The PDK used here is IHP SG13G2 with a modified .lib file: the timing, capacitance and power values were changed, while the .lef, .gds and wire RC files are unchanged. All results below are for the modified .lib, and differ from what the original PDK gives.

## config.mk

```make
export PLATFORM = ihp-sg13g2
export DESIGN_NAME = ab_check_monitor
export DESIGN_NICKNAME = d
export VERILOG_FILES = /design/src/rtl/ab_check_monitor_pkg.sv /design/src/rtl/ab_check_monitor_sat_counter.sv /design/src/rtl/ab_check_monitor.sv
export SDC_FILE = /design/constraint.sdc
export NUM_CORES = 1
export LEC_CHECK = 0
export BUFFER_PORTS_ARGS = -buffer_cell sg13g2_buf_4
export CAP_MARGIN = 10
export CORE_UTILIZATION = 54
export DETAILED_ROUTE_END_ITERATION = 8
export LIB_FILES = /design/modified/sg13g2_stdcell_typ_1p20V_25C.lib
export PLACE_DENSITY = 0.79
export RECOVER_POWER = 50
export SLEW_MARGIN = 20
export SYNTH_ARGS = -nofsm -noshare
export SYNTH_HDL_FRONTEND = slang
export SYNTH_SLANG_ARGS = --single-unit
```

## constraint.sdc

```tcl
create_clock -name clock -period 1.7 [get_ports clock]
set_input_delay 0 -clock clock [delete_from_list [all_inputs] [get_ports clock]]
set_output_delay 0 -clock clock [all_outputs]
set_load 0.05 [all_outputs]
```

## src/rtl/ab_check_monitor_pkg.sv

```systemverilog
// mon_pkg: shared state encoding and default widths for the a&b check monitor.
package mon_pkg;
    typedef enum logic [1:0] {IDLE, PASS, FAIL, TRIP} mon_state_t;
    localparam int CNT_W_DEF     = 8;
    localparam int RUN_W_DEF     = 4;
    localparam int TS_W_DEF      = 16;
    localparam int RUN_LIMIT_DEF = 3;
endpackage

```

## src/rtl/ab_check_monitor_sat_counter.sv

```systemverilog
// sat_counter: up-counter with sync clear; saturates at all-ones when SAT=1, wraps otherwise.
module sat_counter #(
    parameter int W   = 8,
    parameter bit SAT = 1'b1
) (
    input  logic         clock,
    input  logic         reset,
    input  logic         inc,
    input  logic         clr,
    output logic [W-1:0] q
);
    logic [W-1:0] count_d, count_q;
    always_comb count_d = clr ? '0 : (inc && !(SAT && &count_q)) ? count_q + 1'b1 : count_q;
    always_ff @(posedge clock or posedge reset) begin
        if (reset) count_q <= '0;
        else       count_q <= count_d;
    end
    assign q = count_q;
endmodule

```

## src/rtl/ab_check_monitor.sv

```systemverilog
// ab_check_monitor: classifies each enabled cycle by a&b, keeps saturating fail statistics,
// first-fail timestamp and a sticky error that trips on a long enough run of failures.
module ab_check_monitor import mon_pkg::*; #(
    parameter int CNT_W     = CNT_W_DEF,
    parameter int RUN_W     = RUN_W_DEF,
    parameter int TS_W      = TS_W_DEF,
    parameter int RUN_LIMIT = RUN_LIMIT_DEF
) (
    input  logic             clock,
    input  logic             reset,
    input  logic             enable,
    input  logic             clear,
    input  logic             a,
    input  logic             b,
    output logic [CNT_W-1:0] fail_count,
    output logic [RUN_W-1:0] cur_run,
    output logic [RUN_W-1:0] max_run,
    output logic [TS_W-1:0]  first_fail_ts,
    output logic             first_fail_valid,
    output logic             error,
    output logic [1:0]       state
);
    logic             pass, sample, fail_s;
    logic [TS_W-1:0]  ts;
    logic [RUN_W-1:0] run_next, max_run_d, max_run_q;
    logic [TS_W-1:0]  first_fail_ts_d, first_fail_ts_q;
    logic             first_fail_valid_d, first_fail_valid_q;
    mon_state_t       state_d, state_q;

    // An if on a&&b sends X/Z down the fail path.
    always_comb begin
        pass = 1'b0;
        if (a && b) pass = 1'b1;
        sample = enable && !clear;
        fail_s = sample && !pass;
    end

    sat_counter #(.W(CNT_W), .SAT(1'b1)) u_fail (
        .clock(clock), .reset(reset), .inc(fail_s), .clr(clear), .q(fail_count)
    );
    sat_counter #(.W(RUN_W), .SAT(1'b1)) u_run (
        .clock(clock), .reset(reset), .inc(fail_s), .clr(clear || (sample && pass)), .q(cur_run)
    );
    sat_counter #(.W(TS_W), .SAT(1'b0)) u_ts (
        .clock(clock), .reset(reset), .inc(1'b1), .clr(1'b0), .q(ts)
    );

    assign run_next = (&cur_run) ? cur_run : cur_run + 1'b1;

    always_comb begin
        max_run_d          = max_run_q;
        first_fail_ts_d    = first_fail_ts_q;
        first_fail_valid_d = first_fail_valid_q;
        state_d            = state_q;
        if (clear) begin
            max_run_d          = '0;
            first_fail_ts_d    = '0;
            first_fail_valid_d = 1'b0;
            state_d            = IDLE;
        end else if (!enable) begin
            state_d = (state_q == TRIP) ? TRIP : IDLE;
        end else begin
            if (!pass) begin
                max_run_d = (run_next > max_run_q) ? run_next : max_run_q;
                if (!first_fail_valid_q) begin
                    first_fail_ts_d    = ts;
                    first_fail_valid_d = 1'b1;
                end
            end
            state_d = (state_q == TRIP) ? TRIP :
                      pass ? PASS :
                      (run_next >= RUN_W'(RUN_LIMIT)) ? TRIP : FAIL;
        end
    end

    always_ff @(posedge clock or posedge reset) begin
        if (reset) begin
            max_run_q          <= '0;
            first_fail_ts_q    <= '0;
            first_fail_valid_q <= 1'b0;
            state_q            <= IDLE;
        end else begin
            max_run_q          <= max_run_d;
            first_fail_ts_q    <= first_fail_ts_d;
            first_fail_valid_q <= first_fail_valid_d;
            state_q            <= state_d;
        end
    end

    assign max_run          = max_run_q;
    assign first_fail_ts    = first_fail_ts_q;
    assign first_fail_valid = first_fail_valid_q;
    assign error            = (state_q == TRIP);
    assign state            = state_q;
endmodule

```

## ihp-sg13g2_excerpts/config.mk

```make
# Excerpt of ihp-sg13g2/config.mk
# The design's config.mk overrides what is set with ?=.
export DONT_USE_CELLS += \
sg13g2_lgcp_1 \
sg13g2_sighold \
sg13g2_slgcp_1 \
sg13g2_dfrbp_2
export MIN_ROUTING_LAYER    ?= Metal2
export MAX_ROUTING_LAYER    ?= Metal5
```

## ihp-sg13g2_excerpts/tech.lef

```lef
# Excerpt of ihp-sg13g2/lef/sg13g2_tech.lef
LAYER Metal1
  TYPE ROUTING ;
  DIRECTION HORIZONTAL ;
  PITCH 0.42 ;
  WIDTH 0.16 ;
END Metal1
LAYER Metal2
  TYPE ROUTING ;
  DIRECTION VERTICAL ;
  PITCH 0.48 ;
  WIDTH 0.20 ;
END Metal2
LAYER Metal3
  TYPE ROUTING ;
  DIRECTION HORIZONTAL ;
  PITCH 0.42 ;
  WIDTH 0.20 ;
END Metal3
LAYER Metal4
  TYPE ROUTING ;
  DIRECTION VERTICAL ;
  PITCH 0.48 ;
  WIDTH 0.20 ;
END Metal4
LAYER Metal5
  TYPE ROUTING ;
  DIRECTION HORIZONTAL ;
  PITCH 0.42 ;
  WIDTH 0.20 ;
END Metal5
# Excerpt of ihp-sg13g2/lef/sg13g2_stdcell.lef
SITE CoreSite
  CLASS CORE ;
  SIZE 0.48 BY 3.78 ;
END CoreSite
```

## ihp-sg13g2_excerpts/setRC.tcl

```tcl
# Excerpt of ihp-sg13g2/setRC.tcl
# kohm/um and pF/um, for estimates until the routed wires are extracted.
set_layer_rc -layer Metal2 -resistance 2.53519E-03 -capacitance 1.69121E-04
set_layer_rc -layer Metal3 -resistance 1.54329E-03 -capacitance 1.82832E-04
set_layer_rc -layer Metal4 -resistance 6.31424E-04 -capacitance 1.66454E-04
set_layer_rc -layer Metal5 -resistance 6.84051E-04 -capacitance 8.57431E-05
set_wire_rc -signal -resistance 2.07259E-03 -capacitance 1.73072E-04
set_wire_rc -clock -resistance 2.48603E-03 -capacitance 1.44812E-04
```

## ihp-sg13g2_excerpts/modified/cells.lib

```liberty
/* Modified .lib (not the original IHP SG13G2 values) */
/* Excerpt of the modified library that the flow read. It holds, for a selection of cell families,
   the type with the most total area after synthesis of run 1. It also covers part of the worst
   setup path after layout of run 1. Some of that path's arcs have their delay table, with only the
   index points near the path's slews and loads. Where several tables fit an arc's edges, the
   slowest sets its delay; tables that set no delay on this path are left out. The other tables are
   samples, cut to their first index points. Everything else is left out. */
/* /design/modified/sg13g2_stdcell_typ_1p20V_25C.lib (modified) */
library (sg13g2_stdcell_typ_1p20V_25C) {
  delay_model : table_lookup;
  capacitive_load_unit (1,pf);
  leakage_power_unit : "1pW";
  time_unit : "1ns";
  voltage_unit : "1V";
  input_threshold_pct_fall : 50;
  input_threshold_pct_rise : 50;
  nom_voltage : 1.2;
  output_threshold_pct_fall : 50;
  output_threshold_pct_rise : 50;
  slew_lower_threshold_pct_fall : 20;
  slew_lower_threshold_pct_rise : 20;
  slew_upper_threshold_pct_fall : 80;
  slew_upper_threshold_pct_rise : 80;
  power_lut_template (POWER_7x7ds1) {
    variable_1 : input_transition_time;
    variable_2 : total_output_net_capacitance;
  }
  lu_table_template (TIMING_DELAY_7x7ds1) {
    variable_1 : input_net_transition;
    variable_2 : total_output_net_capacitance;
  }
  power_lut_template (passive_POWER_7x1ds1) {
    variable_1 : input_transition_time;
  }
  cell (sg13g2_a21oi_1) {
    area : 9.072;
    cell_leakage_power : 135.083;
    pin (Y) {
      direction : "output";
      function : "!((A1*A2)+B1)";
      timing () {
        related_pin : "A1";
        timing_sense : negative_unate;
        timing_type : combinational;
        cell_rise (TIMING_DELAY_7x7ds1) {
          index_1 ("0.0186, 0.0966");
          index_2 ("0.001, 0.0234");
          values ( \
            "0.0436265, 0.166194", \
            "0.0675625, 0.196381" \
          );
        }
      }
    }
    pin (A1) {
      direction : "input";
      capacitance : 0.00298378;
      rise_capacitance : 0.00295606;
      fall_capacitance : 0.0030115;
    }
    pin (A2) {
      direction : "input";
      capacitance : 0.003019;
      rise_capacitance : 0.00306486;
      fall_capacitance : 0.00297313;
    }
    pin (B1) {
      direction : "input";
      capacitance : 0.00284951;
      rise_capacitance : 0.00291931;
      fall_capacitance : 0.00277971;
    }
  }
  cell (sg13g2_and2_1) {
    area : 9.072;
    cell_leakage_power : 198.158;
    pin (X) {
      direction : "output";
      function : "(A*B)";
    }
    pin (A) {
      direction : "input";
      capacitance : 0.00249171;
      rise_capacitance : 0.00249348;
      fall_capacitance : 0.00248993;
    }
    pin (B) {
      direction : "input";
      capacitance : 0.0024854;
      rise_capacitance : 0.00253771;
      fall_capacitance : 0.00243309;
    }
  }
  cell (sg13g2_and3_2) {
    area : 12.7008;
    pin (X) {
      direction : "output";
      function : "(A*B*C)";
      timing () {
        related_pin : "C";
        timing_sense : positive_unate;
        timing_type : combinational;
        cell_rise (TIMING_DELAY_7x7ds1) {
          index_1 ("0.174, 0.3294");
          index_2 ("0.001, 0.0468, 0.078");
          values ( \
            "0.23307, 0.351533, 0.411307", \
            "0.280391, 0.403315, 0.463651" \
          );
        }
      }
    }
    pin (A) {
      direction : "input";
      capacitance : 0.00250337;
      rise_capacitance : 0.00249972;
      fall_capacitance : 0.00250703;
    }
    pin (B) {
      direction : "input";
      capacitance : 0.00247348;
      rise_capacitance : 0.00251941;
      fall_capacitance : 0.00242755;
    }
    pin (C) {
      direction : "input";
      capacitance : 0.00247728;
      rise_capacitance : 0.00253424;
      fall_capacitance : 0.00242033;
    }
  }
  cell (sg13g2_buf_1) {
    area : 7.2576;
    cell_leakage_power : 81.6346;
    pin (X) {
      direction : "output";
      function : "A";
      timing () {
        related_pin : "A";
        timing_sense : positive_unate;
        timing_type : combinational;
        cell_rise (TIMING_DELAY_7x7ds1) {
          index_1 ("0.0186, 0.0966, 0.174");
          index_2 ("0.001, 0.0234");
          values ( \
            "0.0492039, 0.114162", \
            "0.0821446, 0.147736", \
            "0.10275, 0.169071" \
          );
        }
      }
    }
    pin (A) {
      direction : "input";
      capacitance : 0.00228602;
      rise_capacitance : 0.00231566;
      fall_capacitance : 0.00225639;
    }
  }
  cell (sg13g2_dfrbpq_1) {
    area : 48.9888;
    cell_leakage_power : 444.149;
    pin (Q) {
      direction : "output";
      function : "IQ";
      timing () {
        related_pin : "CLK";
        timing_sense : non_unate;
        timing_type : rising_edge;
        cell_rise (TIMING_DELAY_7x7ds1) {
          index_1 ("0.0186, 0.0966");
          index_2 ("0.0234, 0.039, 0.0648");
          values ( \
            "0.303532, 0.362875, 0.461337", \
            "0.355792, 0.415294, 0.513265" \
          );
        }
      }
    }
    pin (CLK) {
      direction : "input";
      capacitance : 0.00299125;
      rise_capacitance : 0.0032069;
      fall_capacitance : 0.00273967;
      internal_power () {
        rise_power (passive_POWER_7x1ds1) {
          index_1 ("0.0186, 0.0966");
          values ( \
            "0.0111573, 0.0107671" \
          );
        }
      }
    }
    pin (D) {
      direction : "input";
      capacitance : 0.00153319;
      rise_capacitance : 0.00152229;
      fall_capacitance : 0.0015441;
    }
    pin (RESET_B) {
      direction : "input";
      capacitance : 0.00549359;
      rise_capacitance : 0.00550432;
      fall_capacitance : 0.00548465;
    }
    ff (IQ,IQN) {
      clear : "RESET_B'";
      clocked_on : "CLK";
      next_state : "D";
    }
  }
  cell (sg13g2_inv_1) {
    area : 5.4432;
    cell_leakage_power : 74.3438;
    pin (Y) {
      direction : "output";
      function : "!(A)";
      timing () {
        related_pin : "A";
        timing_sense : negative_unate;
        timing_type : combinational;
        cell_rise (TIMING_DELAY_7x7ds1) {
          index_1 ("0.0186, 0.0966");
          index_2 ("0.001, 0.0234, 0.039");
          values ( \
            "0.0232381, 0.0959335, 0.144795", \
            "0.0450117, 0.143938, 0.194746" \
          );
        }
      }
    }
    pin (A) {
      direction : "input";
      capacitance : 0.00324022;
      rise_capacitance : 0.0032987;
      fall_capacitance : 0.00318175;
    }
  }
  cell (sg13g2_mux2_1) {
    area : 18.144;
    cell_leakage_power : 359.655;
    pin (X) {
      direction : "output";
      function : "(!S*A0)+(S*A1)";
      timing () {
        related_pin : "A0";
        timing_sense : positive_unate;
        timing_type : combinational;
        cell_rise (TIMING_DELAY_7x7ds1) {
          index_1 ("0.0186, 0.0966, 0.174");
          index_2 ("0.001, 0.0234");
          values ( \
            "0.117421, 0.222382", \
            "0.170204, 0.27566", \
            "0.206123, 0.312905" \
          );
        }
      }
    }
    pin (A0) {
      direction : "input";
      capacitance : 0.00328105;
      rise_capacitance : 0.00333115;
      fall_capacitance : 0.00323093;
    }
    pin (A1) {
      direction : "input";
      capacitance : 0.00340384;
      rise_capacitance : 0.00345374;
      fall_capacitance : 0.00335394;
    }
    pin (S) {
      direction : "input";
      capacitance : 0.00595937;
      rise_capacitance : 0.00601398;
      fall_capacitance : 0.00590476;
    }
  }
  cell (sg13g2_nand2_1) {
    area : 7.2576;
    cell_leakage_power : 112.119;
    pin (Y) {
      direction : "output";
      function : "!(A*B)";
      internal_power () {
        related_pin : "B";
        rise_power (POWER_7x7ds1) {
          index_1 ("0.0186, 0.0966");
          index_2 ("0.001, 0.0234, 0.039");
          values ( \
            "0.00191815, 0.00206323, 0.00203896", \
            "0.00176814, 0.00192937, 0.00193448" \
          );
        }
      }
    }
    pin (A) {
      direction : "input";
      capacitance : 0.00363627;
      rise_capacitance : 0.00368883;
      fall_capacitance : 0.00358372;
    }
    pin (B) {
      direction : "input";
      capacitance : 0.00375243;
      rise_capacitance : 0.003901;
      fall_capacitance : 0.00360385;
    }
  }
  cell (sg13g2_nand4_1) {
    area : 10.8864;
    pin (Y) {
      direction : "output";
      function : "!(A*B*C*D)";
      timing () {
        related_pin : "D";
        timing_sense : negative_unate;
        timing_type : combinational;
        cell_fall (TIMING_DELAY_7x7ds1) {
          index_1 ("0.0966, 0.174, 0.3294");
          index_2 ("0.001, 0.0234");
          values ( \
            "0.13708, 0.365381", \
            "0.15939, 0.394929", \
            "0.192137, 0.446059" \
          );
        }
      }
    }
    pin (A) {
      direction : "input";
      capacitance : 0.0036175;
      rise_capacitance : 0.00365711;
      fall_capacitance : 0.00357787;
    }
    pin (B) {
      direction : "input";
      capacitance : 0.00379303;
      rise_capacitance : 0.00391479;
      fall_capacitance : 0.00367125;
    }
    pin (C) {
      direction : "input";
      capacitance : 0.00381663;
      rise_capacitance : 0.00395441;
      fall_capacitance : 0.00367885;
    }
    pin (D) {
      direction : "input";
      capacitance : 0.00377917;
      rise_capacitance : 0.0039328;
      fall_capacitance : 0.00362555;
    }
  }
  cell (sg13g2_nor2_1) {
    area : 7.2576;
    cell_leakage_power : 106.971;
    pin (Y) {
      direction : "output";
      function : "!(A+B)";
    }
    pin (A) {
      direction : "input";
      capacitance : 0.00328393;
      rise_capacitance : 0.00325315;
      fall_capacitance : 0.00331471;
    }
    pin (B) {
      direction : "input";
      capacitance : 0.00315258;
      rise_capacitance : 0.00323219;
      fall_capacitance : 0.00307297;
    }
  }
  cell (sg13g2_nor3_2) {
    area : 16.3296;
    pin (Y) {
      direction : "output";
      function : "!(A+B+C)";
      timing () {
        related_pin : "A";
        timing_sense : negative_unate;
        timing_type : combinational;
        cell_rise (TIMING_DELAY_7x7ds1) {
          index_1 ("0.0966, 0.174, 0.3294, 0.6408");
          index_2 ("0.001, 0.0468");
          values ( \
            "0.104379, 0.332058", \
            "0.120753, 0.355969", \
            "0.141386, 0.399083", \
            "0.164038, 0.470989" \
          );
        }
      }
    }
    pin (A) {
      direction : "input";
      capacitance : 0.00622047;
      rise_capacitance : 0.00614942;
      fall_capacitance : 0.00629151;
    }
    pin (B) {
      direction : "input";
      capacitance : 0.00621194;
      rise_capacitance : 0.00621016;
      fall_capacitance : 0.00621372;
    }
    pin (C) {
      direction : "input";
      capacitance : 0.0060176;
      rise_capacitance : 0.0062026;
      fall_capacitance : 0.00583258;
    }
  }
  cell (sg13g2_o21ai_1) {
    area : 9.072;
    cell_leakage_power : 135.505;
    pin (Y) {
      direction : "output";
      function : "!((A1+A2)*B1)";
      timing () {
        related_pin : "A1";
        timing_sense : negative_unate;
        timing_type : combinational;
        cell_rise (TIMING_DELAY_7x7ds1) {
          index_1 ("0.0186, 0.0966");
          index_2 ("0.001, 0.0234");
          values ( \
            "0.0862255, 0.288479", \
            "0.122999, 0.330281" \
          );
        }
      }
      internal_power () {
        related_pin : "B1";
        rise_power (POWER_7x7ds1) {
          index_1 ("0.0186, 0.0966");
          index_2 ("0.001, 0.0234, 0.039");
          values ( \
            "0.00182971, 0.00238457, 0.00237633", \
            "0.00166401, 0.00212956, 0.00217166" \
          );
        }
      }
    }
    pin (A1) {
      direction : "input";
      capacitance : 0.00377614;
      rise_capacitance : 0.00387988;
      fall_capacitance : 0.00367239;
    }
    pin (A2) {
      direction : "input";
      capacitance : 0.00374147;
      rise_capacitance : 0.00395084;
      fall_capacitance : 0.0035321;
    }
    pin (B1) {
      direction : "input";
      capacitance : 0.00359479;
      rise_capacitance : 0.00369557;
      fall_capacitance : 0.003494;
    }
  }
  cell (sg13g2_or4_1) {
    area : 14.5152;
    cell_leakage_power : 95.5639;
    pin (X) {
      direction : "output";
      function : "(A+B+C+D)";
      timing () {
        related_pin : "A";
        timing_sense : positive_unate;
        timing_type : combinational;
        cell_rise (TIMING_DELAY_7x7ds1) {
          index_1 ("0.0186, 0.0966, 0.174");
          index_2 ("0.001, 0.0234");
          values ( \
            "0.102676, 0.20853", \
            "0.168158, 0.273779", \
            "0.213406, 0.320905" \
          );
        }
      }
    }
    pin (A) {
      direction : "input";
      capacitance : 0.00243258;
      rise_capacitance : 0.00244496;
      fall_capacitance : 0.0024202;
    }
    pin (B) {
      direction : "input";
      capacitance : 0.00234732;
      rise_capacitance : 0.00238032;
      fall_capacitance : 0.00231434;
    }
    pin (C) {
      direction : "input";
      capacitance : 0.00231653;
      rise_capacitance : 0.00236445;
      fall_capacitance : 0.00226861;
    }
    pin (D) {
      direction : "input";
      capacitance : 0.00223935;
      rise_capacitance : 0.00233738;
      fall_capacitance : 0.00214133;
    }
  }
  cell (sg13g2_xnor2_1) {
    area : 14.5152;
    cell_leakage_power : 148.023;
    pin (Y) {
      direction : "output";
      function : "!(A^B)";
      timing () {
        related_pin : "B";
        timing_sense : positive_unate;
        timing_type : combinational;
        when : "A";
        cell_fall (TIMING_DELAY_7x7ds1) {
          index_1 ("0.0186, 0.0966, 0.174");
          index_2 ("0.001, 0.0234");
          values ( \
            "0.0625877, 0.141975", \
            "0.0904435, 0.17193", \
            "0.108531, 0.191024" \
          );
        }
      }
    }
    pin (A) {
      direction : "input";
      capacitance : 0.00674615;
      rise_capacitance : 0.00678598;
      fall_capacitance : 0.00670632;
    }
    pin (B) {
      direction : "input";
      capacitance : 0.00610597;
      rise_capacitance : 0.00613153;
      fall_capacitance : 0.00608041;
    }
  }
}
```

(results with the modified .lib)
# Use of the excerpt's cells after synthesis of run 1
[synth_cells_by_type]
columns = ["cell", "n", "total_area_um2"]
rows = [
  ["dfrbpq_1", 51, 2498.4],
  ["o21ai_1", 25, 226.8],
  ["nand2_1", 31, 225.0],
  ["xnor2_1", 15, 217.7],
  ["inv_1", 28, 152.4],
  ["nor2_1", 19, 137.9],
  ["a21oi_1", 10, 90.7],
  ["mux2_1", 3, 54.4],
  ["buf_1", 7, 50.8],
  ["and2_1", 5, 45.4],
  ["nand4_1", 4, 43.5],
  ["nor3_2", 2, 32.7],
  ["and3_2", 2, 25.4],
  ["or4_1", 1, 14.5],
  ["types not in the excerpt (12)", 34, 371.9],
  ["all cells", 237, 4187.6],
]

# Slew, load and delay along the final worst setup path of run 1
# Loads are pin plus wire capacitance. Wire resistance can move a delay away from a plain table lookup.
[layout_path_start]
path_type = "flip-flop to flip-flop"
launch_clock_arrival_ns = 0.2227
[layout_arcs]
columns = ["cell", "arc", "edge_in_out", "wire_delay_in_ns", "in_slew_ns", "load_cap_pF", "arc_delay_ns", "t_out_ns"]
rows = [
  ["dfrbpq_1", "CLK to Q", "rise to rise", 0.0000, 0.0487, 0.0282, 0.3420, 0.5647],
  ["nand4_1", "D to Y", "rise to fall", 0.0000, 0.1646, 0.0101, 0.2516, 0.8163],
  ["nor3_2", "A to Y", "fall to rise", 0.0000, 0.1970, 0.0236, 0.2412, 1.0575],
  ["and3_2", "C to X", "rise to rise", 0.0004, 0.2023, 0.0159, 0.2803, 1.3382],
  ["nand3_1", "C to Y", "rise to fall", 0.0001, 0.0774, 0.0089, 0.1583, 1.4966],
  ["xnor2_1", "B to Y", "fall to fall", 0.0001, 0.1390, 0.0032, 0.1083, 1.6050],
]
[layout_capture]
t_arrival_ns = 1.6050
required_ns = 1.7686
slack_ns = 0.1636

(results with the modified .lib)
==> summary.txt, run 1 <==
Logic synthesis
  – Number of synthesized register bits: 51
  – Synth area leaders: dfrbpq_1, o21ai_1, nand2_1
  – Number of synthesis warnings: 1
  – Syn Area/Cell: 17.7 um2
  – Post-Syn Area: 4190 um2
  – Synth area leader: dfrbpq_1
  – Yosys cell types: 26
  – Syn Nets: 243
  – Mapped Cells: 237
  – Synth top area share: 59.7%
  – Seq/Total Area, Yosys: 59.7%

Route
  – 1st-pass router iterations: 4
  – Vias/cell: 5.64
  – WL/cell: 21.1 um
  – DR DRC count: 0
  – Post-DRT Antenna Nets: 0
  – DR iter-0 viols: 87
  – Via count: 1730
  – Routed wire length: 6.48 mm

Clock network
  – Post_cts resized: 0
  – CTS hold repair buffers: 2
  – CTS Buffer Depth: 2
  – Setup Buffers After CTS: 0
  – Clock slew at reported path FFs: 0.05 ns
  – Root buffer cell: buf_4
  – Sink Count: 51
  – Clock latency on the worst-skew pair: 0.23 ns
  – CTS tree: built
  – H-tree levels: 3
  – CTS Buf Count: 9

Worst setup path
  – Critical path type: register to register
  – CP required: 1.77 ns
  – CP endpoint kind: register
  – CP max FO: 5
  – Worst Setup Start Kind: register
  – Arr. time, crit path: 1.61 ns

GRT
  – Total grt overflow: 0
  – Total Routing Usage GR: 6.14%
  – Initial antenna violation count: 0
  – Vias in the first global route: 1742
  – Largest net degree at the start of global routing: 9
  – First-pass GRT wire length: 10.7 mm

Timing
  – Hold_ws: 0.189 ns
  – Skew final: 0.00503 ns
  – Setup violators final: 0
  – Worst-Margin Slew: 0.335 ns
  – Tcrit/Tclk final: 90.4%
  – Max-fanout violation count: 0
  – Setup repair after global routing missed its margin: no
  – Setup Total Neg Slack: 0 ns
  – Minimum clock period: 1.54 ns
  – Slew Limit Fails: 0
  – Max-Slew Margin vs Limit: 86.6%
  – Final count of hold timing violations: 0
  – Max Fclk: 651 MHz

Die
  – IO Count: 42
  – Die Y: 123 um
  – Core ar.: 7260 um2
  – Die X: 123 um
  – Initial Util: 57.6%
  – Site row count: 22
  – Die area: 15100 um2
  – Num tapcells: 0

Run
  – Max-cap violations: 0

Cells and area
  – Commonest non-fill, non-tap cell in the layout: dfrbpq_1
  – # diodes: 0
  – Nets@finish: 310
  – Layout area overhead: 18.0%
  – Fin cells: 307
  – Share of layout cells above drive strength 1: 12.1%
  – Final Util: 68.0%
  – Most frequent cells in the layout: dfrbpq_1, buf_1, inv_1

Power and ir drop
  – Overall power: 0.00240 W
  – Lkg Pwr: 210 nW
  – Worst ir drop on vdd: 4.90 mV
  – Pwr dens: 486 nW/um2

Min path
  – Worst hold path class: input pin to register

Run status
  – Status: completed

Place
  – Cells after DPL: 291
  – GP Congestion: 0.497
  – PortBufs: 41
  – Detailed Place HPWL: 5.02 mm
[per-layer routing]
| layer | global-route usage (%) | part of all wire, % | wire (um) |
|---|---|---|---|
| Metal2 | 15.4 | 55 | 3540 |
| Metal3 | 9.83 | 45 | 2890 |
| Metal4 | 0 | 0.65 | 42 |
| Metal5 | 0 | 0 | 0 |
[path summary, 6_finish.rpt]
| check | startpoint | end | slack [ns] | cells past startpoint |
|---|---|---|---|---|
| worst max-delay path | u_ts.q[1] | u_ts.q[12] | 0.16 | 5 |
| worst min-delay path | a | u_run.q[1] | 0.19 | 4 |
| worst max register to register | u_ts.q[1] | u_ts.q[12] | 0.16 | 5 |
| worst min register to register | u_ts.q[15] | u_ts.q[15] | 0.38 | 1 |
| max in group asynchronous | reset | first_fail_ts[15] | 0.83 | 4 |
| min in group asynchronous | reset | u_ts.q[2] | 0.32 | 2 |
[report_power, final]
part	internal [W]	switching (W)	total [W]
clock network	0.000311	0.000260	0.000570
registers	0.00165	0.0000129	0.00166
logic	0.0000698	0.0000989	0.000169
total	0.00203	0.000371	0.00240
[logic make-up after synthesis]
kind of cell           count (synthesis)  share of synthesized area, %
AO/OA/AOI/OAI                         39                          8.79
XOR/XNOR                              21                          7.28
buffers and inverters                 37                          5.29
flip-flops                            51                          59.7
multiplexers                           3                          1.30
AND/OR/NAND/NOR                       86                          17.7
[Yosys cell counts]
master and count:
buf_1 7, a21oi_1 10, nor2b_1 3, nor2_1 19, nand2_1 31, nor3_2 2
dfrbpq_1 51, o21ai_1 25, nor4_1 2, xnor2_1 15, nand4_1 4, nand3_1 4
a221oi_1 1, or4_1 1, nand2b_1 2, a21o_1 2, inv_1 28, and2_1 5
mux2_1 3, and4_1 1, and3_1 2, a22oi_1 1, xor2_1 6, nor3_1 8
and3_2 2, buf_2 2
[through the flow]
step           worst slack [ns]  area (um2)
6_report                  0.164        4940
5_1_grt                  0.0719        4940
4_1_cts                   0.168        5070
3_5_place_dp              0.182        4880
3_3_place_gp              0.258        4880
2_1_floorplan             0.115        4190
[registers in the layout (all words and copies together), names as in the netlist]
name and count:
u_fail.q 8, first_fail_ts 16, first_fail_valid 1, u_run.q 4, max_run 4, state 2
u_ts.q 16
[worst max-delay path, stage by stage (launching register included)]
cell and delay [ns]:
dfrbpq_1 0.34, nand4_1 0.25, nor3_2 0.24, and3_2 0.28, nand3_1 0.16, xnor2_1 0.11
[layout make-up]
cell class	instances	area [um2]
multi-input cells	149	1470
clock buffers	9	131
inverters	28	152
clock inverters	5	27.2
fillers	340	2320
repair buffers	65	666
flip-flops and latches	51	2500
Note: power is estimated with default switching activity, not from simulation.
==> run 2: changes to the inputs <==
Settings changed: BUFFER_PORTS_ARGS -buffer_cell sg13g2_buf_4 to -buffer_cell sg13g2_buf_2, PLACE_DENSITY 0.79 to 0.78, SYNTH_HIERARCHICAL from default to 1.
(results with the modified .lib)
==> run 2 against run 1 <==
Against the previous run:
- sequential cell count is the same
- sequential share of layout area is 3.4 points lower
- combinational power fell by 11%
- clock skew about the same
- via count rose by 26%
- largest power group unchanged
- utilization shrank 5.0 points
- count of clock-buffer cells in the layout did not move
- die area rose by 8.6%
- routed wire length up 25%
- synthesized cell count rose by 21%
==> summary.txt, run 2 <==
Worst setup path
  – Critical path type: input pin to register (was register to register)
  – Most used cell, CP: buf_1
  – Worst Setup Start Kind: input pin (was register)
  – CP endpoint kind: register (unchanged)
  – CP required: 1.77 ns (about the same)
  – Max incr delay on CP: 0.35 ns (was 0.34 ns)
  – CP max FO: 6 (was 5)
  – R2R Setup Slk: 0.24 ns (was 0.16 ns)
  – Arr. time, crit path: 1.54 ns (was 1.61 ns)
  – CP Cell Sequence: dlygate4sd3_1, buf_2, nand2_2, nor2_1, buf_1, buf_1, nand3_1, or2_1, a21oi_1 (was nand4_1, nor3_2, and3_2, nand3_1, xnor2_1)
  – CP max stage cell: dlygate4sd3_1 (was dfrbpq_1)

Timing
  – Setup violators final: 0 (unchanged)
  – Skew final: 0.00500 ns (was 0.00503 ns)
  – Setup WS post-layout: 0.231 ns (was 0.164 ns)
  – Max-Slew Margin vs Limit: 83.3% (was 86.6%)
  – Slew Limit Fails: 0 (unchanged)
  – Setup Total Neg Slack: 0 ns (unchanged)
  – Max-fanout violation count: 0 (unchanged)
  – Worst-Margin Slew: 0.419 ns (was 0.335 ns)
  – Tcrit/Tclk final: 86.4% (was 90.4%)
  – Max Fclk: 681 MHz (was 651 MHz)
  – Setup repair after global routing missed its margin: no (unchanged)
  – Minimum clock period: 1.47 ns (was 1.54 ns)
  – Final count of hold timing violations: 0 (unchanged)
  – Hold_ws: 0.0585 ns (was 0.189 ns)

Die
  – Die X: 128 um (was 123 um)
  – Die area: 16400 um2 (was 15100 um2)
  – Site row count: 24 (was 22)
  – Initial Util: 55.8% (was 57.6%)
  – IO Count: 42 (unchanged)
  – Core ar.: 8400 um2 (was 7260 um2)
  – Die Y: 128 um (was 123 um)
  – Num tapcells: 0 (unchanged)

Cells and area
  – Nets@finish: 365 (was 310)
  – Final Util: 63.1% (was 68.0%)
  – Share of layout cells above drive strength 1: 10.8% (was 12.1%)
  – Layout area overhead: 13.0% (was 18.0%)
  – Commonest non-fill, non-tap cell in the layout: dfrbpq_1 (unchanged)
  – # diodes: 0 (unchanged)
  – Most frequent cells in the layout: dfrbpq_1, buf_1, inv_1 (unchanged)

Clock network
  – Sink Count: 51 (unchanged)
  – CTS Buf Count: 9 (unchanged)
  – Clock slew at reported path FFs: 0.05 ns (about the same)
  – CTS hold repair buffers: 2 (unchanged)
  – CTS Buffer Depth: 2 (unchanged)
  – CTS tree: built (unchanged)
  – Clock latency on the worst-skew pair: 0.23 ns (about the same)
  – Setup Buffers After CTS: 0 (unchanged)
  – H-tree levels: 3 (unchanged)
  – Root buffer cell: buf_4 (unchanged)
  – Post_cts resized: 0 (unchanged)

Power and ir drop
  – Sw Share: 16.1% (was 15.5%)
  – Net Sw Power: 0.000388 W (was 0.000371 W)
  – P_int: 0.00202 W (was 0.00203 W)
  – Combinational share of power: 6.2% (was 7.0%)
  – Pwr dens: 454 nW/um2 (was 486 nW/um2)
  – Lkg Pwr: 270 nW (was 210 nW)
  – Worst ir drop on vdd: 4.91 mV (was 4.90 mV)
  – Clock Power Share: 24.3% (was 23.7%)
  – Sequential share of power: 69.5% (was 69.2%)

Place
  – Worst slack at placement: 0.276 ns (was 0.182 ns)
  – Detailed Place HPWL: 6.14 mm (was 5.02 mm)
  – GP Congestion: 0.455 (was 0.497)
  – PortBufs: 41 (unchanged)

Route
  – Routed wire length: 8.12 mm (was 6.48 mm)
  – Via count: 2178 (was 1730)
  – Post-DRT Antenna Nets: 0 (unchanged)
  – DR iter-0 viols: 161 (was 87)
  – Vias/cell: 6.02 (was 5.64)
  – DR DRC count: 0 (unchanged)
  – 1st-pass router iterations: 5 (was 4)
  – WL/cell: 22.4 um (was 21.1 um)

GRT
  – Largest net degree at the start of global routing: 18 (was 9)
  – Vias in the first global route: 2092 (was 1742)
  – Total Routing Usage GR: 7.18% (was 6.14%)
  – Initial antenna violation count: 0 (unchanged)
  – First-pass GRT wire length: 13.0 mm (was 10.7 mm)
  – Total grt overflow: 0 (unchanged)

Run
  – Max-cap violations: 0 (unchanged)

Logic synthesis
  – Number of synthesis warnings: 6 (was 1)
  – Top-count cell post-synth: dfrbpq_1 (unchanged)
  – Number of synthesized register bits: 51 (unchanged)
  – Post-synth top cells: dfrbpq_1, inv_1, nor2_1 (was dfrbpq_1, nand2_1, inv_1)
  – Mapped Cells: 287 (was 237)
  – Synth area leaders: dfrbpq_1, o21ai_1, a21oi_1 (was dfrbpq_1, o21ai_1, nand2_1)
  – Synth area leader: dfrbpq_1 (unchanged)
  – Synth top area share: 53.2% (was 59.7%)
  – Seq/Total Area, Yosys: 53.2% (was 59.7%)
  – Top_reg_cell synth: dfrbpq_1 (unchanged)
  – Syn Area/Cell: 16.3 um2 (was 17.7 um2)
  – Yosys cell types: 33 (was 26)
  – Post-Syn Area: 4690 um2 (was 4190 um2)

Run status
  – Status: completed (unchanged)

Min path
  – Worst hold path class: input pin to register (unchanged)
## run 2: cell count changes after synthesis, sizes merged, moves of 5 or more
| cell | previous run | this run |
|---|---|---|
| nand3 | 4 | 16 |
| a21oi | 10 | 20 |
| nand2 | 31 | 25 |
| nor2 | 19 | 25 |
| xnor2 | 15 | 9 |
| inv | 28 | 33 |
| or2 | 0 | 5 |
## run 2: per-layer routing
layer   global-route usage, %  share of wire, %  up-vias  wire length [um]
Metal1                      -                 -     1150                 -
Metal2                   19.0                55      976              4480
Metal3                   10.4                41       50              3350
Metal4                  0.350               3.5        2               286
Metal5                      0             0.037        -                 3
## run 2: final cells by class
type | instances | area [um2]
Timing Repair Buffer | 65 | 533
Tie cell | 6 | 43.5
Multi-Input combinational cell | 193 | 1890
Clock buffer | 9 | 131
Clock inverter | 5 | 27.2
Inverter | 33 | 180
Fill cell | 442 | 3100
Sequential cell | 51 | 2500
## run 2: critical path: cells and delay by family
family / cells / cell delay, ns
compound gates: 1 / 0.07
buf+inv: 4 / 0.76
simple gates: 4 / 0.71
## run 2: path summary, 6_finish.rpt
kind	from	end	cells past startpoint
worst max-delay path	enable	u_run/q[3]	9
worst min-delay path	a	state[1]	4
worst max register to register	u_ts/q[1]	u_ts/q[15]	4
worst min register to register	first_fail_ts[8]	first_fail_ts[8]	2
max in group asynchronous	reset	first_fail_ts[10]	3
min in group asynchronous	reset	u_run/q[1]	2
## run 2: cell families (layout without fill, tap and decap cells)
family          Yosys count  in the layout  synth area share (%)
compound gates           51             51                  10.4
xor+xnor                 14             14                  4.33
buf+inv                  41            112                  6.23
flops                    51             51                  53.2
mux                       3              3                  1.16
other cells               2              6                 0.309
simple gates            125            125                  24.3
## run 2: stage by stage
stage / total power [W] / std cells / cell area [um2]
final: 0.00241 / 362 / 5300
after global routing: 0.00248 / 362 / 5300
after CTS: 0.00242 / 362 / 5330
after detailed placement: 0.00184 / 346 / 5140
after global placement: 0.00184 / 346 / 5140
after floorplan: 0.00180 / 291 / 4720
## run 2: power by group through the flow
stage                     clock network [W]  registers, W  logic (W)
after CTS                          0.000602       0.00167   0.000150
after global routing               0.000649       0.00167   0.000162
final                              0.000584       0.00167   0.000150
after global placement                    0       0.00169   0.000145
after detailed placement                  0       0.00170   0.000146
after floorplan                           0       0.00172  0.0000802
==> run 3: changes to the inputs <==
Settings changed: ABC_AREA from default to 1.
(results with the modified .lib)
==> run 3 against run 2 <==
Against the previous run:
- synthesized area is 3.1% higher
- total power increased by 8.2%
- clock power hardly changed
- routed wire length decreased by 1.7%
- critical endpoint is now u_fail/q[1]
- utilization increased by 0.84 points
- highest routed layer is now Metal4
- hold slack improved by 0.043 ns
- final area rose by 2.9%
- non-clock buffer count fell by 7
- maximum frequency fell by 1.5%
==> summary.txt, run 3 <==
Run status
  – Status: completed (unchanged)

Worst setup path
  – Worst Setup Start Kind: register (was input pin)
  – Critical path type: register to register (was input pin to register)
  – CP required: 1.76 ns (was 1.77 ns)
  – Arr. time, crit path: 1.56 ns (was 1.54 ns)
  – CP max FO: 8 (was 6)
  – Max incr delay on CP: 0.34 ns (was 0.35 ns)
  – Cells on worst reg2reg path: 9 (was 4)
  – Launching point of the worst reg2reg path: u_fail/q[1] (was u_ts/q[1])
  – CP endpoint kind: register (unchanged)
  – CP Cell Sequence: nand2_2, nor3_2, nand2_2, nor3_2, a21oi_2, buf_2, nor2b_2, inv_1, a21oi_2 (was dlygate4sd3_1, buf_2, nand2_2, nor2_1, buf_1, buf_1, nand3_1, or2_1, a21oi_1)
  – CP max stage cell: dfrbpq_1 (was dlygate4sd3_1)
  – Crit Reg-Reg Endpoint: u_fail/q[1] (was u_ts/q[15])
  – R2R Setup Slk: 0.21 ns (was 0.24 ns)

Place
  – Area after DPL: 5330 um2 (was 5140 um2)
  – GP Congestion: 0.508 (was 0.455)
  – Detailed Place HPWL: 6.23 mm (was 6.14 mm)
  – PortBufs: 41 (unchanged)
  – Cells after DPL: 379 (was 346)

Route
  – Vias/cell: 5.48 (was 6.02)
  – 1st-pass router iterations: 4 (was 5)
  – Post-DRT Antenna Nets: 0 (unchanged)
  – Via count: 2152 (was 2178)
  – DR DRC count: 0 (unchanged)
  – WL/cell: 20.3 um (was 22.4 um)
  – Routed wire length: 7.98 mm (was 8.12 mm)
  – DR iter-0 viols: 136 (was 161)

Logic synthesis
  – Seq/Total Area, Yosys: 51.6% (was 53.2%)
  – Synth top area share: 51.6% (was 53.2%)
  – Syn Area/Cell: 15.3 um2 (was 16.3 um2)
  – Top-count cell post-synth: dfrbpq_1 (unchanged)
  – Number of synthesis warnings: 6 (unchanged)
  – Synth area leaders: dfrbpq_1, inv_1, nor2_1 (was dfrbpq_1, o21ai_1, a21oi_1)
  – Top_reg_cell synth: dfrbpq_1 (unchanged)
  – Mapped Cells: 317 (was 287)
  – Number of synthesized register bits: 51 (unchanged)
  – Post-synth top cells: dfrbpq_1, inv_1, nor2_1 (unchanged)
  – Yosys cell types: 27 (was 33)
  – Synth area leader: dfrbpq_1 (unchanged)
  – Post-Syn Area: 4840 um2 (was 4690 um2)

Die
  – Die X: 130 um (was 128 um)
  – Die Y: 130 um (was 128 um)
  – Site row count: 24 (unchanged)
  – IO Count: 42 (unchanged)
  – Core ar.: 8530 um2 (was 8400 um2)
  – Initial Util: 56.7% (was 55.8%)
  – Die area: 16800 um2 (was 16400 um2)
  – Num tapcells: 0 (unchanged)

Power and ir drop
  – Sequential share of power: 66.0% (was 69.5%)
  – P_int: 0.00210 W (was 0.00202 W)
  – Clock Power Share: 22.4% (was 24.3%)
  – Overall power: 0.00260 W (was 0.00241 W)
  – Sw Share: 19.1% (was 16.1%)
  – Net Sw Power: 0.000498 W (was 0.000388 W)
  – Pwr dens: 477 nW/um2 (was 454 nW/um2)
  – Worst ir drop on vdd: 2.79 mV (was 4.91 mV)
  – Combinational share of power: 11.6% (was 6.2%)
  – Lkg Pwr: 267 nW (was 270 nW)

Clock network
  – CTS Buffer Depth: 2 (unchanged)
  – Root buffer cell: buf_4 (unchanged)
  – CTS Buf Count: 9 (unchanged)
  – CTS hold repair buffers: 0 (was 2)
  – CTS tree: built (unchanged)
  – H-tree levels: 3 (unchanged)
  – Sink Count: 51 (unchanged)
  – Post_cts resized: 0 (unchanged)
  – Clock latency on the worst-skew pair: 0.23 ns (about the same)
  – Clock slew at reported path FFs: 0.05 ns (about the same)
  – Setup Buffers After CTS: 0 (unchanged)

Min path
  – Hold Crit Start: enable (was a)
  – Hold path cells: 5 (was 4)
  – Worst hold path class: input pin to register (unchanged)
  – Hold EP: state[0] (was state[1])

Cells and area
  – # diodes: 0 (unchanged)
  – # fillers: 467 (was 442)
  – Layout area overhead: 12.7% (was 13.0%)
  – Commonest non-fill, non-tap cell in the layout: inv_1 (was dfrbpq_1)
  – Design area: 5450 um2 (was 5300 um2)
  – Most frequent cells in the layout: inv_1, dfrbpq_1, nor2_1 (was dfrbpq_1, buf_1, inv_1)
  – Nets@finish: 396 (was 365)
  – Share of layout cells above drive strength 1: 20.1% (was 10.8%)
  – Fin cells: 393 (was 362)

GRT
  – Total Routing Usage GR: 6.88% (was 7.18%)
  – Initial antenna violation count: 0 (unchanged)
  – Largest net degree at the start of global routing: 11 (was 18)
  – Total grt overflow: 0 (unchanged)
  – Vias in the first global route: 2234 (was 2092)
  – First-pass GRT wire length: 13.3 mm (was 13.0 mm)

Timing
  – Setup violators final: 0 (unchanged)
  – Skew final: 0.00548 ns (was 0.00500 ns)
  – Max-Slew Margin vs Limit: 87.2% (was 83.3%)
  – Final count of hold timing violations: 0 (unchanged)
  – Worst-Margin Slew: 0.321 ns (was 0.419 ns)
  – Slew Limit Fails: 0 (unchanged)
  – Setup repair after global routing missed its margin: no (unchanged)
  – Setup Total Neg Slack: 0 ns (unchanged)
  – Minimum clock period: 1.49 ns (was 1.47 ns)
  – Max Fclk: 670 MHz (was 681 MHz)
  – Max-fanout violation count: 0 (unchanged)
  – Tcrit/Tclk final: 87.8% (was 86.4%)
  – Hold_ws: 0.102 ns (was 0.0585 ns)

Run
  – Max-cap violations: 0 (unchanged)
## run 3: cell count changes after synthesis, sizes merged, moves of 7 or more
cell,change
nor2b,+23
nor2,+16
xnor2,-7
nand2,+11
nand4,-7
nor3,+20
nand3,-12
inv,+22
a21oi,+10
## run 3: final cells by class
cell class                 instances  area, um2  area share, %
sequential                        51       2500           45.8
clock buffer                       9        131           2.40
inverter                          55        312           5.72
timing repair buffer              58        464           8.52
clock inverter                     5       27.2          0.499
tie                               12       87.1           1.60
multi-input combinational        203       1930           35.5
## run 3: critical path, delay by kind of cell (launching register included)
family	cells	cell delay, ns
and+or+nand+nor	5	0.59
DFF	1	0.34
buffers and inverters	2	0.21
AOI/OAI and AO/OA	2	0.18
## run 3: through the flow
| step | util, % | setup slack [ns] |
|---|---|---|
| 5_1_grt | 63.9 | 0.102 |
| 4_1_cts | 64.3 | 0.206 |
| 3_5_place_dp | 62.4 | 0.231 |
| 3_3_place_gp | 62.4 | 0.295 |
| 2_1_floorplan | - | 0.151 |
| 6_report | 63.9 | 0.207 |
## run 3: how the worst max path moves through the flow
| stage | startpoint | endpoint | slack (ns) |
|---|---|---|---|
| after floorplan | u_fail/q[0] | u_fail/q[1] | 0.15 |
| after global placement | u_fail/q[1] | u_fail/q[1] | 0.29 |
| final | u_fail/q[1] | u_fail/q[1] | 0.21 |
| after global routing | u_fail/q[1] | u_fail/q[1] | 0.10 |
| after detailed placement | u_fail/q[1] | u_fail/q[1] | 0.23 |
| after CTS | u_fail/q[1] | u_fail/q[1] | 0.21 |
## run 3: logic make-up (layout without fill, tap and decap cells)
group                     after synthesis  after routing  share of synthesized area [%]
AOI/OAI and AO/OA                      52             52                           10.6
xor gates and xnor gates                4              4                           1.20
buffers and inverters                  61            127                           8.10
DFF                                    51             51                           51.6
other                                   2             12                          0.300
and+or+nand+nor                       147            147                           28.1
## run 3: metal layers
layer   vias to the layer above  track usage [%]  routed length [um]
Metal5                        -                0                   0
Metal4                        0            0.111                 212
Metal3                       32             9.83                3270
Metal2                      942             18.8                4500
Metal1                     1178                -                   -
## run 3: power by group through the flow
stage                     sequential (W)  clock (W)  combinational (W)
after global routing             0.00172   0.000645           0.000330
after detailed placement         0.00174          0           0.000309
after global placement           0.00174          0           0.000304
after CTS                        0.00172   0.000599           0.000310
after floorplan                  0.00181          0           0.000154
final                            0.00172   0.000582           0.000303
